The PDK used here is ASAP7 with modified .lib files: the timing, capacitance and power values were changed, while the .lef, .gds and wire RC files are unchanged. All results below are for the modified .lib, and differ from what the original PDK gives.

## config.mk

```make
export PLATFORM = asap7
export DESIGN_NAME = any1_ibuf
export DESIGN_NICKNAME = d
export VERILOG_FILES = /design/src/rtl/any1_ibuf.sv
export SDC_FILE = /design/constraint.sdc
export NUM_CORES = 1
export LEC_CHECK = 0
export BUFFER_PORTS_ARGS = -buffer_cell BUFx2_ASAP7_75t_R
export CORE_UTILIZATION = 55
export CORNER = WC
export CTS_BUF_LIST = BUFx8_ASAP7_75t_R
export CTS_CLUSTER_DIAMETER = 8
export DETAILED_ROUTE_END_ITERATION = 12
export GPL_TIMING_DRIVEN = 0
export PLACE_DENSITY_LB_ADDON = 0.25
export SYNTH_ARGS = -nofsm -noshare
export SYNTH_HDL_FRONTEND = slang
export SYNTH_SLANG_ARGS = --single-unit
export WC_NLDM_LIB_FILES = /design/modified/asap7sc7p5t_AO_RVT_SS_nldm_211120.lib /design/modified/asap7sc7p5t_INVBUF_RVT_SS_nldm_220122.lib /design/modified/asap7sc7p5t_OA_RVT_SS_nldm_211120.lib /design/modified/asap7sc7p5t_SIMPLE_RVT_SS_nldm_211120.lib /design/modified/asap7sc7p5t_SEQ_RVT_SS_nldm_220123.lib
```

## constraint.sdc

```tcl
# times in ps, capacitances in fF
create_clock -name clk_i -period 400 [get_ports clk_i]
set_input_delay 80 -clock clk_i [delete_from_list [all_inputs] [get_ports clk_i]]
set_output_delay 80 -clock clk_i [all_outputs]
set_load 0.5 [all_outputs]
```

## src/rtl/any1_ibuf.sv

```systemverilog
// Instruction queue between the aligner and decode: a circular FIFO of
// instruction/IP/PIP/predict-taken entries with flush and occupancy count.
module any1_ibuf #(
    parameter int unsigned DEPTH = 4,
    parameter int unsigned AWID  = 32,
    parameter int unsigned IRW   = 64
) (
    input  logic                     rst_i,
    input  logic                     clk_i,
    input  logic                     flush_i,
    input  logic                     in_valid_i,
    output logic                     in_ready_o,
    input  logic [IRW-1:0]           in_ir_i,
    input  logic [AWID-1:0]          in_ip_i,
    input  logic [AWID-1:0]          in_pip_i,
    input  logic                     in_pt_i,
    output logic                     out_valid_o,
    input  logic                     out_ready_i,
    output logic [IRW-1:0]           out_ir_o,
    output logic [AWID-1:0]          out_ip_o,
    output logic [AWID-1:0]          out_pip_o,
    output logic                     out_pt_o,
    output logic [$clog2(DEPTH):0]   count_o
);

    localparam int unsigned PW = $clog2(DEPTH);
    localparam int unsigned CW = PW + 1;
    localparam logic [CW-1:0] FULL = CW'(DEPTH);

    typedef struct packed {
        logic [IRW-1:0]  ir;
        logic [AWID-1:0] ip;
        logic [AWID-1:0] pip;
        logic            pt;
    } entry_t;

    entry_t         mem_q [DEPTH];
    entry_t         head;
    logic [PW-1:0]  wptr_q, wptr_d;
    logic [PW-1:0]  rptr_q, rptr_d;
    logic [CW-1:0]  count_q, count_d;
    logic           push;
    logic           pop;

    // Handshakes depend only on registered occupancy, so a full queue refuses
    // a push even while decode is draining it in the same cycle.
    assign in_ready_o  = (count_q != FULL);
    assign out_valid_o = (count_q != '0);
    assign push        = in_valid_i && in_ready_o;
    assign pop         = out_valid_o && out_ready_i;

    always_comb begin
        wptr_d  = wptr_q;
        rptr_d  = rptr_q;
        count_d = count_q;
        if (flush_i) begin
            wptr_d  = '0;
            rptr_d  = '0;
            count_d = '0;
        end else begin
            if (push) begin
                wptr_d = wptr_q + PW'(1);
            end
            if (pop) begin
                rptr_d = rptr_q + PW'(1);
            end
            case ({push, pop})
                2'b10:   count_d = count_q + CW'(1);
                2'b01:   count_d = count_q - CW'(1);
                default: count_d = count_q;
            endcase
        end
    end

    always_ff @(posedge clk_i) begin
        if (rst_i) begin
            wptr_q  <= '0;
            rptr_q  <= '0;
            count_q <= '0;
        end else begin
            wptr_q  <= wptr_d;
            rptr_q  <= rptr_d;
            count_q <= count_d;
        end
    end

    always_ff @(posedge clk_i) begin
        if (push && !flush_i && !rst_i) begin
            mem_q[wptr_q] <= '{ir: in_ir_i, ip: in_ip_i, pip: in_pip_i, pt: in_pt_i};
        end
    end

    // Storage is never cleared; an empty queue presents zeros by masking.
    always_comb begin
        head      = mem_q[rptr_q];
        out_ir_o  = '0;
        out_ip_o  = '0;
        out_pip_o = '0;
        out_pt_o  = 1'b0;
        if (out_valid_o) begin
            out_ir_o  = head.ir;
            out_ip_o  = head.ip;
            out_pip_o = head.pip;
            out_pt_o  = head.pt;
        end
    end

    assign count_o = count_q;

endmodule

```

## asap7_excerpts/config.mk

```make
# From asap7/config.mk (excerpt)
# The design's config.mk overrides what is set with ?=.
export DONT_USE_CELLS          = *x1p*_ASAP7* *xp*_ASAP7*
export DONT_USE_CELLS          += SDF* ICG*
export IO_PLACER_H             ?= M4
export IO_PLACER_V             ?= M5
export PLACE_DENSITY ?= 0.60
export MIN_ROUTING_LAYER       ?= M2
export MIN_CLK_ROUTING_LAYER   ?= M4
export MAX_ROUTING_LAYER       ?= M7
```

## asap7_excerpts/tech.lef

```lef
# From asap7/lef/asap7_tech_1x_201209.lef (excerpt)
LAYER M2
  TYPE ROUTING ;
  DIRECTION HORIZONTAL ;
  WIDTH 0.018 ;
  PITCH 0.045 0.036 ;
END M2
LAYER M3
  TYPE ROUTING ;
  DIRECTION VERTICAL ;
  PITCH 0.036 ;
  WIDTH 0.018 ;
END M3
LAYER M4
  TYPE ROUTING ;
  DIRECTION HORIZONTAL ;
  PITCH 0.048 ;
  WIDTH 0.024 ;
END M4
LAYER M5
  TYPE ROUTING ;
  DIRECTION VERTICAL ;
  PITCH 0.048 ;
  WIDTH 0.024 ;
END M5
LAYER M6
  TYPE ROUTING ;
  DIRECTION HORIZONTAL ;
  PITCH 0.064 ;
  WIDTH 0.032 ;
END M6
LAYER M7
  TYPE ROUTING ;
  DIRECTION VERTICAL ;
  PITCH 0.064 ;
  WIDTH 0.032 ;
  TYPE ROUTING ;
  DIRECTION VERTICAL ;
END M7
# From asap7/lef/asap7sc7p5t_28_R_1x_220121a.lef (excerpt)
SITE asap7sc7p5t
  CLASS CORE ;
  SIZE 0.054 BY 0.270 ;
END asap7sc7p5t
```

## asap7_excerpts/setRC.tcl

```tcl
# From asap7/setRC.tcl (excerpt)
# Resistance in kohm and capacitance in fF, per um of wire. Final timing uses extracted values instead.
set_layer_rc -layer M2 -resistance 4.62311E-02 -capacitance 1.84542E-01
set_layer_rc -layer M3 -resistance 3.63251E-02 -capacitance 1.53955E-01
set_layer_rc -layer M4 -resistance 2.03083E-02 -capacitance 1.89434E-01
set_layer_rc -layer M5 -resistance 1.93005E-02 -capacitance 1.71593E-01
set_layer_rc -layer M6 -resistance 1.18619E-02 -capacitance 1.76146E-01
set_layer_rc -layer M7 -resistance 1.25311E-02 -capacitance 1.47030E-01
set_wire_rc -signal -resistance 3.23151E-02 -capacitance 1.73323E-01
set_wire_rc -clock -resistance 5.13971E-02 -capacitance 1.44549E-01
```

## asap7_excerpts/modified/cells.lib

```liberty
/* Modified .lib (not the original ASAP7 values) */
/* An excerpt, not the whole library; the values are the modified ones that the flow read. It holds,
   for a selection of cell families, the type with the most instances after synthesis (run 1). Some
   cells of the worst setup path after synthesis (run 1) are included. Delay tables are given for
   some arcs of that path, cut to the rows and columns near its slews and loads. The other tables
   are samples, cut to their first index points. Units and nominal conditions, the same in each
   file, are given once. Everything else is left out. */
/* /design/modified/asap7sc7p5t_AO_RVT_SS_nldm_211120.lib (modified) */
library (asap7sc7p5t_AO_RVT_SS_nldm_211120) {
  delay_model : table_lookup;
  capacitive_load_unit (1,ff);
  leakage_power_unit : "1pW";
  time_unit : "1ps";
  voltage_unit : "1V";
  nom_voltage : 0.63;
  lu_table_template (delay_template_7x7_x1) {
    variable_1 : input_net_transition;
    variable_2 : total_output_net_capacitance;
  }
  power_lut_template (power_template_7x7_x1) {
    variable_1 : input_transition_time;
    variable_2 : total_output_net_capacitance;
  }
  cell (AO21x1_ASAP7_75t_R) {
    area : 0.08748;
    leakage_power () {
      value : 2074.24;
    }
    pin (Y) {
      direction : output;
      function : "(A1 * A2) + (B)";
      timing () {
        related_pin : "A1";
        timing_sense : positive_unate;
        timing_type : combinational;
        cell_rise (delay_template_7x7_x1) {
          index_1 ("5, 10, 20");
          index_2 ("0.72, 1.44, 2.88");
          values ( \
            "26.9834, 32.7253, 43.3041", \
            "28.3643, 34.1096, 44.6868", \
            "31.035, 36.7428, 47.3235" \
          );
        }
      }
      internal_power () {
        related_pin : "B";
        when : "(!A1 * !A2)";
        rise_power (power_template_7x7_x1) {
          index_1 ("5, 10, 20");
          index_2 ("0.72, 1.44, 2.88");
          values ( \
            "0.0974295, 0.100626, 0.103068", \
            "0.0946073, 0.0979271, 0.100601", \
            "0.0894184, 0.0923558, 0.0956818" \
          );
        }
      }
    }
    pin (A1) {
      direction : input;
      capacitance : 0.488781;
    }
    pin (A2) {
      direction : input;
      capacitance : 0.501839;
    }
    pin (B) {
      direction : input;
      capacitance : 0.502684;
    }
  }
}
/* /design/modified/asap7sc7p5t_INVBUF_RVT_SS_nldm_220122.lib (modified) */
library (asap7sc7p5t_INVBUF_RVT_SS_nldm_211120) {
  lu_table_template (delay_template_7x7_x1) {
    variable_1 : input_net_transition;
    variable_2 : total_output_net_capacitance;
  }
  cell (BUFx2_ASAP7_75t_R) {
    area : 0.0729;
    leakage_power () {
      value : 3488.92;
    }
    pin (Y) {
      direction : output;
      function : "A";
      timing () {
        related_pin : "A";
        timing_sense : positive_unate;
        timing_type : combinational;
        cell_fall (delay_template_7x7_x1) {
          index_1 ("5, 10, 20, 40, 80");
          index_2 ("1.44, 2.88, 5.76, 11.52");
          values ( \
            "20.4907, 23.9296, 29.7753, 40.477", \
            "21.7132, 25.1411, 30.995, 41.7076", \
            "24.3892, 27.8292, 33.6753, 44.4068", \
            "29.592, 33.0377, 38.8606, 49.4808", \
            "37.8037, 41.4777, 47.5247, 58.3145" \
          );
        }
      }
    }
    pin (A) {
      direction : input;
      capacitance : 0.430525;
    }
  }
  cell (INVx1_ASAP7_75t_R) {
    area : 0.04374;
    leakage_power () {
      value : 834.446;
    }
    pin (Y) {
      direction : output;
      function : "!A";
      timing () {
        related_pin : "A";
        timing_sense : negative_unate;
        timing_type : combinational;
        cell_rise (delay_template_7x7_x1) {
          index_1 ("5, 10, 20");
          index_2 ("0.72, 1.44, 2.88");
          values ( \
            "9.04179, 13.3072, 21.7296", \
            "10.652, 14.9468, 23.3789", \
            "13.8411, 18.2262, 26.6772" \
          );
        }
      }
    }
    pin (A) {
      direction : input;
      capacitance : 0.549828;
    }
  }
}
/* /design/modified/asap7sc7p5t_OA_RVT_SS_nldm_211120.lib (modified) */
library (asap7sc7p5t_OA_RVT_SS_nldm_211120) {
  lu_table_template (delay_template_7x7_x1) {
    variable_1 : input_net_transition;
    variable_2 : total_output_net_capacitance;
  }
  cell (OA211x2_ASAP7_75t_R) {
    area : 0.11664;
    leakage_power () {
      value : 4534.33;
    }
    pin (Y) {
      direction : output;
      function : "(A1 * B * C) + (A2 * B * C)";
      timing () {
        related_pin : "A2";
        timing_sense : positive_unate;
        timing_type : combinational;
        cell_fall (delay_template_7x7_x1) {
          index_1 ("10, 20");
          index_2 ("1.44, 2.88");
          values ( \
            "40.0052, 44.8978", \
            "41.9622, 46.8432" \
          );
        }
      }
    }
    pin (A1) {
      direction : input;
      capacitance : 0.298662;
    }
    pin (A2) {
      direction : input;
      capacitance : 0.317726;
    }
    pin (B) {
      direction : input;
      capacitance : 0.240862;
    }
    pin (C) {
      direction : input;
      capacitance : 0.247603;
    }
  }
  cell (OA21x2_ASAP7_75t_R) {
    area : 0.10206;
    pin (Y) {
      direction : output;
      function : "(A1 * B) + (A2 * B)";
      timing () {
        related_pin : "A2";
        timing_sense : positive_unate;
        timing_type : combinational;
        cell_fall (delay_template_7x7_x1) {
          index_1 ("10, 20");
          index_2 ("1.44, 2.88");
          values ( \
            "30.0092, 34.2446", \
            "32.1978, 36.4371" \
          );
        }
      }
    }
    pin (A1) {
      direction : input;
      capacitance : 0.338583;
    }
    pin (A2) {
      direction : input;
      capacitance : 0.35833;
    }
    pin (B) {
      direction : input;
      capacitance : 0.350861;
    }
  }
}
/* /design/modified/asap7sc7p5t_SIMPLE_RVT_SS_nldm_211120.lib (modified) */
library (asap7sc7p5t_SIMPLE_RVT_SS_nldm_211120) {
  lu_table_template (delay_template_7x7_x1) {
    variable_1 : input_net_transition;
    variable_2 : total_output_net_capacitance;
  }
  power_lut_template (power_template_7x7_x1) {
    variable_1 : input_transition_time;
    variable_2 : total_output_net_capacitance;
  }
  cell (AND3x1_ASAP7_75t_R) {
    area : 0.08748;
    leakage_power () {
      value : 1598.27;
    }
    pin (Y) {
      direction : output;
      function : "(A * B * C)";
      timing () {
        related_pin : "A";
        timing_sense : positive_unate;
        timing_type : combinational;
        cell_rise (delay_template_7x7_x1) {
          index_1 ("5, 10, 20");
          index_2 ("0.72, 1.44");
          values ( \
            "25.2431, 29.8352", \
            "26.196, 30.761", \
            "28.3801, 32.9586" \
          );
        }
      }
      internal_power () {
        related_pin : "C";
        rise_power (power_template_7x7_x1) {
          index_1 ("5, 10");
          index_2 ("0.72, 1.44, 2.88");
          values ( \
            "0.11631, 0.120632, 0.125077", \
            "0.113534, 0.117761, 0.1222" \
          );
        }
      }
    }
    pin (A) {
      direction : input;
      capacitance : 0.526721;
    }
    pin (B) {
      direction : input;
      capacitance : 0.490688;
    }
    pin (C) {
      direction : input;
      capacitance : 0.489929;
    }
  }
  cell (NAND2x1_ASAP7_75t_R) {
    area : 0.08748;
    leakage_power () {
      value : 2253.98;
    }
    pin (Y) {
      direction : output;
      function : "(!A) + (!B)";
      timing () {
        related_pin : "A";
        timing_sense : negative_unate;
        timing_type : combinational;
        cell_rise (delay_template_7x7_x1) {
          index_1 ("5, 10");
          index_2 ("0.72, 1.44, 2.88");
          values ( \
            "9.51061, 12.5263, 18.4306", \
            "10.5553, 13.5968, 19.5257" \
          );
        }
      }
    }
    pin (A) {
      direction : input;
      capacitance : 0.721421;
    }
    pin (B) {
      direction : input;
      capacitance : 0.721066;
    }
  }
  cell (NOR2x1_ASAP7_75t_R) {
    area : 0.08748;
    leakage_power () {
      value : 2393.98;
    }
    pin (Y) {
      direction : output;
      function : "(!A * !B)";
      timing () {
        related_pin : "A";
        timing_sense : negative_unate;
        timing_type : combinational;
        cell_rise (delay_template_7x7_x1) {
          index_1 ("5, 10");
          index_2 ("0.72, 1.44, 2.88");
          values ( \
            "15.897, 21.1981, 31.6846", \
            "17.7576, 23.098, 33.6276" \
          );
        }
      }
    }
    pin (A) {
      direction : input;
      capacitance : 0.705154;
    }
    pin (B) {
      direction : input;
      capacitance : 0.716741;
    }
  }
  cell (OR4x1_ASAP7_75t_R) {
    area : 0.10206;
    leakage_power () {
      value : 1105.26;
    }
    pin (Y) {
      direction : output;
      function : "(A) + (B) + (C) + (D)";
      timing () {
        related_pin : "A";
        timing_sense : positive_unate;
        timing_type : combinational;
        cell_rise (delay_template_7x7_x1) {
          index_1 ("5, 10");
          index_2 ("0.72, 1.44");
          values ( \
            "12.7599, 15.99", \
            "14.0003, 17.231" \
          );
        }
      }
    }
    pin (A) {
      direction : input;
      capacitance : 0.360092;
    }
    pin (B) {
      direction : input;
      capacitance : 0.331422;
    }
    pin (C) {
      direction : input;
      capacitance : 0.328804;
    }
    pin (D) {
      direction : input;
      capacitance : 0.341215;
    }
  }
  cell (XNOR2x2_ASAP7_75t_R) {
    area : 0.16038;
    leakage_power () {
      value : 4723.14;
    }
    pin (Y) {
      direction : output;
      function : "(A * B) + (!A * !B)";
      timing () {
        related_pin : "A";
        timing_sense : positive_unate;
        timing_type : combinational;
        when : "B";
        cell_rise (delay_template_7x7_x1) {
          index_1 ("5, 10, 20");
          index_2 ("1.44, 2.88, 5.76");
          values ( \
            "20.9468, 24.8126, 31.4919", \
            "21.8161, 25.6833, 32.3632", \
            "23.5295, 27.3895, 34.0716" \
          );
        }
      }
    }
    pin (A) {
      direction : input;
      capacitance : 0.739797;
    }
    pin (B) {
      direction : input;
      capacitance : 0.704209;
    }
  }
}
/* /design/modified/asap7sc7p5t_SEQ_RVT_SS_nldm_220123.lib (modified) */
library (asap7sc7p5t_SEQ_RVT_SS_nldm_220123) {
  lu_table_template (delay_template_7x7) {
    variable_1 : input_net_transition;
    variable_2 : total_output_net_capacitance;
  }
  power_lut_template (passive_power_template_7x1) {
    variable_1 : input_transition_time;
  }
  cell (DFFHQNx1_ASAP7_75t_R) {
    area : 0.2916;
    leakage_power () {
      value : 3620.48;
    }
    pin (QN) {
      direction : output;
      function : "IQN";
      timing () {
        related_pin : "CLK";
        timing_sense : non_unate;
        timing_type : rising_edge;
        cell_fall (delay_template_7x7) {
          index_1 ("5, 10, 20");
          index_2 ("0.72, 1.44");
          values ( \
            "62.7384, 70.2989", \
            "64.3881, 71.9447", \
            "67.6813, 75.2378" \
          );
        }
      }
    }
    pin (CLK) {
      direction : input;
      capacitance : 0.30818;
      internal_power () {
        when : "(!D * !QN)";
        fall_power (passive_power_template_7x1) {
          index_1 ("5, 10");
          values ( \
            "0.546075, 0.543531" \
          );
        }
      }
    }
    pin (D) {
      direction : input;
      capacitance : 0.362061;
    }
    ff (IQN,IQNN) {
      clocked_on : "CLK";
      next_state : "!D";
    }
  }
}
```

# results with the modified .lib
# Word level (Yosys, flattened, before mapping)
# Memory sizes are Yosys's and may differ from the RTL's. A register that Yosys moved wholly into a read port is not among the register bits.
# Cells that the tools add are included.
# word_totals
ff_bits	7
ramBits	516
inputBits	134
out_inout_bits	134
n_memories	1
# memory_table
memory	words	width	read_ports	rd_clocked_by_memory_dff	write_ports	line	rtl
mem_q	4	129	1	1	1	37	entry_t mem_q [DEPTH];
# op_classes
n_addsub	4
n_eq_ne	3
mux	9
reduce_logical	9
# ops
operator	count
two-way mux 32 bit	2
two-way mux 64 bit	1
one-hot mux 3 bit (2 select lines)	1
adder 2 x 1 -> 2 bit (second input constant)	2
logical AND 1 bit	4
two-way mux 2 bit	2
adder 3 x 1 -> 3 bit (second input constant)	1
two-way mux 1 bit	3
inequality test 3 bit (second input constant)	1
nonzero test 3 bit	1
subtractor 3 x 1 -> 3 bit (second input constant)	1
equality test 2 x 1 -> 1 bit (second input constant)	1
equality test 2 bit (second input constant)	1
zero test 1 bit	2
nonzero test 2 bit	1
OR reduction 2 bit	1

# Logic depth before layout (Yosys ltp)
# Gate-level depths: netlist (run 1).
# depth
ltp_word	6
ltp_mapped	7
mapped_depth_nobuf	4

# Worst setup path after synthesis (run 1)
# No wires, ideal clock.
# synth_timing
path_type	register to output
startpoint	register (tool-made name)
endpoint	output port out_ir_o[13]
arrival_time_ps	252.0
required_time_ps	320.0
slack_ps	68.0
path_stages_with_launch	7
path_cell_list	DFFHQNx1 BUFx2 BUFx2 BUFx2 OA211x2 OA21x2 BUFx2
# synth_lines
element	line	rtl
end: declaration	19	output logic [IRW-1:0] out_ir_o,

# The excerpt's cells in the synthesized netlist (run 1)
# synth_cell_usage
cell_type	count	total_area_um2
DFFHQNx1	525	153.090
INVx1	525	22.964
AO21x1	518	45.315
AND3x1	389	34.030
BUFx2	378	27.556
NAND2x1	264	23.095
OA211x2	261	30.443
OA21x2	135	13.778
NOR2x1	132	11.547
XNOR2x2	1	0.160
OR4x1	1	0.102
types not in the excerpt (11)	25	2.522
total	3154	364.602

# Slew, load and delay along the worst setup path after synthesis (run 1)
# No wires, ideal clock.
# synth_launch
path_type	register to output
launch_clk_at_ps	0.0
# synth_path_arcs
cell_type	arc	edge_in_out	input_transition_ps	fanout	load_cap_fF	arc_delay_ps	t_out_ps
DFFHQNx1	CLK -> QN	rise -> fall	0.0	3	1.29	67.1	67.1
BUFx2	A -> Y	fall -> fall	34.7	10	4.30	34.5	101.6
BUFx2	A -> Y	fall -> fall	21.3	10	6.05	34.6	136.2
BUFx2	A -> Y	fall -> fall	27.3	10	3.17	30.3	166.5
OA211x2	A2 -> Y	fall -> fall	17.3	1	0.36	37.8	204.3
OA21x2	A2 -> Y	fall -> fall	15.2	1	0.43	28.2	232.4
BUFx2	A -> Y	fall -> fall	10.3	1	0.50	19.6	252.0
# synth_path_end
arrival_time_ps	252.0
required_time_ps	320.0
slack_ps	68.0

# results with the modified .lib
==> impl_metrics.ini, run 1 <==
[global_routing]
grt_pass1_vias = 26180
grt_util_all_layers_pct = 13.84
overflow = 0
grt_pass1_wl_um = 13730
grt_max_degree = 13

[clock_tree]
htreeDepth = 3
cts_buffers = 66
clockBufferDepth = 3
cts.sinks = 525
clock_latency_ps = 88
cts_tree = built
root_buffer = BUFx8
clkTransAtPathRegs_ps = 16

[route]
drt_iter0_drc = 812
wl_m3_um = 4446
viasPerCell = 7.428
wl_m4_um = 1076
avgRoutedWirePerCell_um = 2.397
post-route-drc-count = 0
ant_nets = 0
vias = 28150
totalWireLength_um = 9083
wl_m2_um = 3295
dr.pass1.iters = 6

[floorplanning]
placementRows = 95
fp.dieH_um = 27.75
design.core.area_sq_um = 659.3
start_util_pct = 55.30
die-area_sq_um = 769.9
io_pins = 268
die_w_um = 27.75

[worst_setup_path]
cp_slowest_cell = DFFHQNx1
r2r_setup_slack_ps = -3
critPathArrivalTime_ps = 367
critPathMaxFanout = 10
cp_top_family = buffers and inverters
cp_num_buf_inv = 5
cp_common_cell = BUFx2
rr_startpoint = count_o[1]
reg2reg_depth = 7
critical_path.startpoint_type = flop
crit_path_end_kind = output pin
rr_endpoint = mem_q[3][83]
max_stage_delay_ps = 78
cp.required_ps = 320
worstPathCellList = BUFx6f, BUFx12f, BUFx4f, OA211x2, OA21x2, BUFx2, BUFx2
path_class = flop to output pin

[logic_synthesis]
ys_ff_latch = 525
synthCells = 3154
synth_area_leaders = DFFHQNx1 42%, AO21x1 12%, AND3x1 9.3%
synth_top_area_cell = DFFHQNx1
yosysWarnings = 1
syn_avg_cell_area_sq_um = 0.1156
synth_commonest_cells = 525 x DFFHQNx1, 525 x INVx1, 518 x AO21x1
async_reset_ff_share_pct = 0
synth_ff_type = DFFHQNx1
syn_nets = 3288
seq_area_frac_synth_pct = 41.99
synth_top_area_share_pct = 41.99
synth_area_sq_um = 364.6
synth_cell_types = 22

[cells_and_area]
final_util_pct = 63.93
n_antenna_cell = 0
stdcell_area_sq_um = 421.5
drive_above_1_share_pct = 33.17
fin_nets = 3639
syn2layout_area_growth_pct = 15.60

[timing]
min_period_ps = 447.1
hold_viol = 0
fin_tns_setup_ps = -5253
tightest_slew_ps = 156.8
worst_slack_ps = -47.14
slew_headroom_pct = 50.99
setup_violations = 151
slew_violations = 0
max_freq_mhz = 2236
rsz0062_at_grt = true
skew_ps = 5.009
post-route-period-util_pct = 111.8
hold_ws_ps = 27.52

[placement]
pre_cts_ws_ps = -18.86
hpwl_um = 6327
postPlaceCellArea_sq_um = 391.0
port_buffers = 267
gp_congestion = 0.5794

[status]
status = complete, but fails checks
violations = negative setup slack

[power_and_ir_drop]
cellLeakagePower_nw = 9496
power.density_nw_per_um2 = 7734
peakVddDrop_mv = 2.641

[min_path]
hold_depth = 2
min_to = mem_q[3][47]
hold_start = in_ip_i[14]
hold_class = primary input to flop

[job]
maxCapViolCount = 0
[where the power goes]
group / switching (mW) / internal (mW) / leakage, nW / total, mW
clock network: 0.360 / 0.492 / 514 / 0.852
registers: 0.0840 / 1.79 / 1770 / 1.87
logic: 0.189 / 0.337 / 7210 / 0.533
total: 0.633 / 2.62 / 9500 / 3.26
[sequential cells by signal, summed over array words and instances, names as in the netlist, named ones only]
| signal | count |
|---|---|
| count_o | 3 |
| rptr_q | 2 |
| mem_q | 516 |
| wptr_q | 2 |
[cell usage in the layout, fill, tap and decap left out, types with 2 or more instances in the layout]
cell type	count
BUFx3	80
OA211x2	261
OA21x2	135
BUFx2	485
INVx4	2
BUFx12f	42
NAND2x1	262
AO21x1	518
NOR2x1	132
BUFx4f	17
DFFHQNx1	525
INVx2	12
AND2x2	6
BUFx6f	46
INVx1	540
INVx3	5
BUFx8	80
AND3x1	389
NAND2x2	2
[per-layer routing]
layer  global-route usage, %  up-vias  part of all wire [%]
M1                         -    10870                     -
M2                     32.32    15060                    36
M3                     28.61     1941                    49
M4                     3.705      271                    12
M5                     2.749        0                   2.9
M6                         0        0                     0
M7                         0        -                     0
[layout make-up]
cell class | instances | area (sq um)
Inverter | 526 | 23.08
Clock inverter | 34 | 1.881
Clock buffer | 80 | 14.00
Fill cell | 3498 | 237.8
Timing Repair Buffer | 288 | 24.07
Tap cell | 238 | 6.940
Multi-Input combinational cell | 1715 | 160.3
Buffer | 383 | 38.11
Sequential cell | 525 | 153.1
[worst register-to-register path, stage by stage, from the launching register on]
cell and delay [ps]:
DFFHQNx1 84, BUFx3 32, AND2x2 27, AOI211x1 79, BUFx5 64, BUFx3 47, NOR2x1 26, AO21x1 37
[cell families (layout without fill, tap and decap cells)]
kind of cell              count (synthesis)  count (layout)  share of synthesized area, %
AOI/OAI and AO/OA                       918             918                         24.71
xor gates and xnor gates                  2               2                       0.08798
buffers and inverters                   914            1311                         14.11
DFF                                     525             525                         41.99
and+or+nand+nor                         795             795                         19.10
[through the flow]
step	instances	power, mW
floorplan	3154	2.320
global placement	3659	2.414
detailed placement	3659	2.423
CTS	3785	3.254
global route	3789	3.340
finish	3789	3.260
[worst max-delay path by stage]
| stage | from | to | slack, ps | depth (start not counted) |
|---|---|---|---|---|
| 2_1_floorplan | flop | out_ir_o[13] | 68 | 6 |
| 3_3_place_gp | rst_i | mem_q[3][77] | -16 | 6 |
| 3_5_place_dp | rst_i | mem_q[3][71] | -19 | 6 |
| 4_1_cts | flop | out_pip_o[2] | -52 | 8 |
| 5_1_grt | flop | out_ip_o[11] | -60 | 8 |
| 6_report | flop | out_pip_o[14] | -47 | 7 |
[what timing repair did]
| item | CTS | global route |
|---|---|---|
| gates cloned | 6 | 4 |
| resized for setup | 240 | 145 |
| setup buffers | 10 | 1 |
| hold buffers | 0 | 0 |
| setup endpoints to repair | 230 | 237 |
| hold endpoints to repair | 0 | 0 |
| pin swaps | 4 | 3 |
Power figures use the tool's default switching activity.
==> run 2, diff against run 1 <==
--- a/config.mk
+++ b/config.mk
@@ -6,6 +6,7 @@
 export NUM_CORES = 1
 export LEC_CHECK = 0
 export BUFFER_PORTS_ARGS = -buffer_cell BUFx2_ASAP7_75t_R
+export CORE_ASPECT_RATIO = 1.75
 export CORE_UTILIZATION = 55
 export CORNER = WC
 export CTS_BUF_LIST = BUFx8_ASAP7_75t_R
# results with the modified .lib
==> run 2 against run 1 <==
Final cell count fell by 0.37%. Register-to-register slack better by 17 ps. Critical endpoint is now out_ir_o[5]. Critical path type unchanged. Cell area shrank 0.65%. The run still ends with negative setup slack unresolved.
==> impl_metrics.ini, run 2 (synthesized netlist as in run 1, its figures left out) <==
[timing]
post-route-period-util_pct = 114.9
min_period_ps = 459.7
fin_tns_setup_ps = -6902
skew_ps = 5.044
hold_viol = 0
slew_violations = 0
worst_slack_ps = -59.70
tightest_slew_ps = 115.4
setup_violations = 129
slew_headroom_pct = 63.95
rsz0062_at_grt = true
max_freq_mhz = 2175

[worst_setup_path]
cp.required_ps = 320
critPathMaxFanout = 10
r2r_setup_slack_ps = 14
max_stage_delay_ps = 76
crit_path_end_kind = output pin
reg2reg_depth = 8
worstPathCellList = BUFx3, BUFx12f, BUFx12f, BUFx12f, OA211x2, OA21x2, BUFx2, BUFx2
rr_endpoint = mem_q[2][64]
critPathArrivalTime_ps = 380
cp_slowest_cell = DFFHQNx1
cp_common_cell = BUFx12f
rr_startpoint = count_o[0]
path_class = flop to output pin
critical_path.startpoint_type = flop

[route]
dr.pass1.iters = 4
post-route-drc-count = 0
drt_iter0_drc = 608
vias = 27860
totalWireLength_um = 9291
ant_nets = 0
avgRoutedWirePerCell_um = 2.461
viasPerCell = 7.380

[placement]
port_buffers = 267
gp_congestion = 0.5909
hpwl_um = 6671
dpl.cell_count = 3671
postPlaceCellArea_sq_um = 391.4

[global_routing]
grt-busiest-layer = M3
grt_use_m4_pct = 3.591
grt_pass1_wl_um = 13910
grt_util_all_layers_pct = 14.10
overflow = 0
globalRoutem2Util_pct = 28.86
grt_max_degree = 15
grt_pass1_vias = 26160
m3_usage_pct = 32.20

[floorplanning]
design.core.area_sq_um = 654.3
start_util_pct = 55.73
io_pins = 268
fp.dieH_um = 36.06
placementRows = 125
die-area_sq_um = 773.9
die_w_um = 21.46

[status]
violations = negative setup slack
status = complete, but fails checks

[min_path]
hold_start = in_ip_i[4]
min_to = mem_q[3][37]
hold_depth = 2
hold_class = primary input to flop

[clock_tree]
clkTransAtPathRegs_ps = 16
cts_tree = built
htreeDepth = 2
cts.sinks = 525
hold_buffers = 0
clockBufferDepth = 3
clock_latency_ps = 90
root_buffer = BUFx8
cts_buffers = 57

[cells_and_area]
syn2layout_area_growth_pct = 14.85
stdcell_area_sq_um = 418.8
regMostFlops = mem_q
fin_nets = 3616
n_antenna_cell = 0
largest_reg_flops = 516
most-common-layout-cells = 538 x INVx1, 525 x DFFHQNx1, 518 x AO21x1, 464 x BUFx2, 389 x AND3x1
final_util_pct = 64.00
drive_above_1_share_pct = 32.65
final_common_cell = INVx1
stdcell_count = 3775

[power_and_ir_drop]
power.density_nw_per_um2 = 7648
cellLeakagePower_nw = 9344
peakVddDrop_mv = 3.056

[job]
maxCapViolCount = 0
==> run 2: changes by cell type in the layout (fill, tap and decap cells not counted), sizes merged <==
cell | before | now
BUF | 751 | 732
INV | 560 | 553
==> run 2: report_power, final <==
part	total, mW	switching [mW]	leakage, nW	internal, mW
registers	1.87	0.0840	1770	1.79
clock network	0.802	0.346	476	0.456
logic	0.528	0.186	7100	0.335
==> run 2: repair_timing <==
action | 4_1_cts | 5_1_grt
endpoints found under the setup margin | 130 | 130
gates resized for setup | 276 | 100
cloned | 6 | 3
pin swaps | 15 | 29
setup buffers | 9 | 6
==> run 2: layout make-up <==
class                           instances  area (sq um)
Fill cell                            3456         235.5
Multi-Input combinational cell       1715         160.1
Sequential cell                       525         153.1
Buffer                                367         35.08
Timing Repair Buffer                  290         25.66
Inverter                              526         23.04
Clock buffer                           75         13.12
Tap cell                              250         7.290
Clock inverter                         27         1.414
==> run 2: worst max path at each step <==
stage	slack [ps]	from	endpoint
2_1_floorplan	68	flop	out_ir_o[13]
3_3_place_gp	-2	flop	out_ip_o[0]
3_5_place_dp	-4	flop	out_ip_o[0]
4_1_cts	-64	flop	out_ip_o[0]
5_1_grt	-77	flop	out_ir_o[5]
6_report	-60	flop	out_ir_o[5]
==> run 2: layer usage <==
metal / wire length, um / vias to the layer above / share of wire (%)
M2: 2974 / 14820 / 32
M6: 0 / 0 / 0
M5: 300 / 2 / 3.2
M1: - / 10820 / -
M4: 1055 / 261 / 11
M7: 0 / - / 0
M3: 4960 / 1949 / 53
==> run 2: worst max-delay path, delay by kind of cell, from the launching register on <==
kind | cells | cell delay, ps
buffers and inverters | 6 | 138
AO/OA/AOI/OAI | 2 | 67
flip-flops | 1 | 76
==> run 2: metrics by stage <==
step	total power [mW]	setup WS [ps]	hold WS, ps
global placement	2.409	-2.065	90.16
floorplan	2.320	68.01	88.51
finish	3.203	-59.70	25.05
global route	3.277	-76.51	16.80
detailed placement	2.420	-4.119	90.11
CTS	3.199	-64.12	18.67
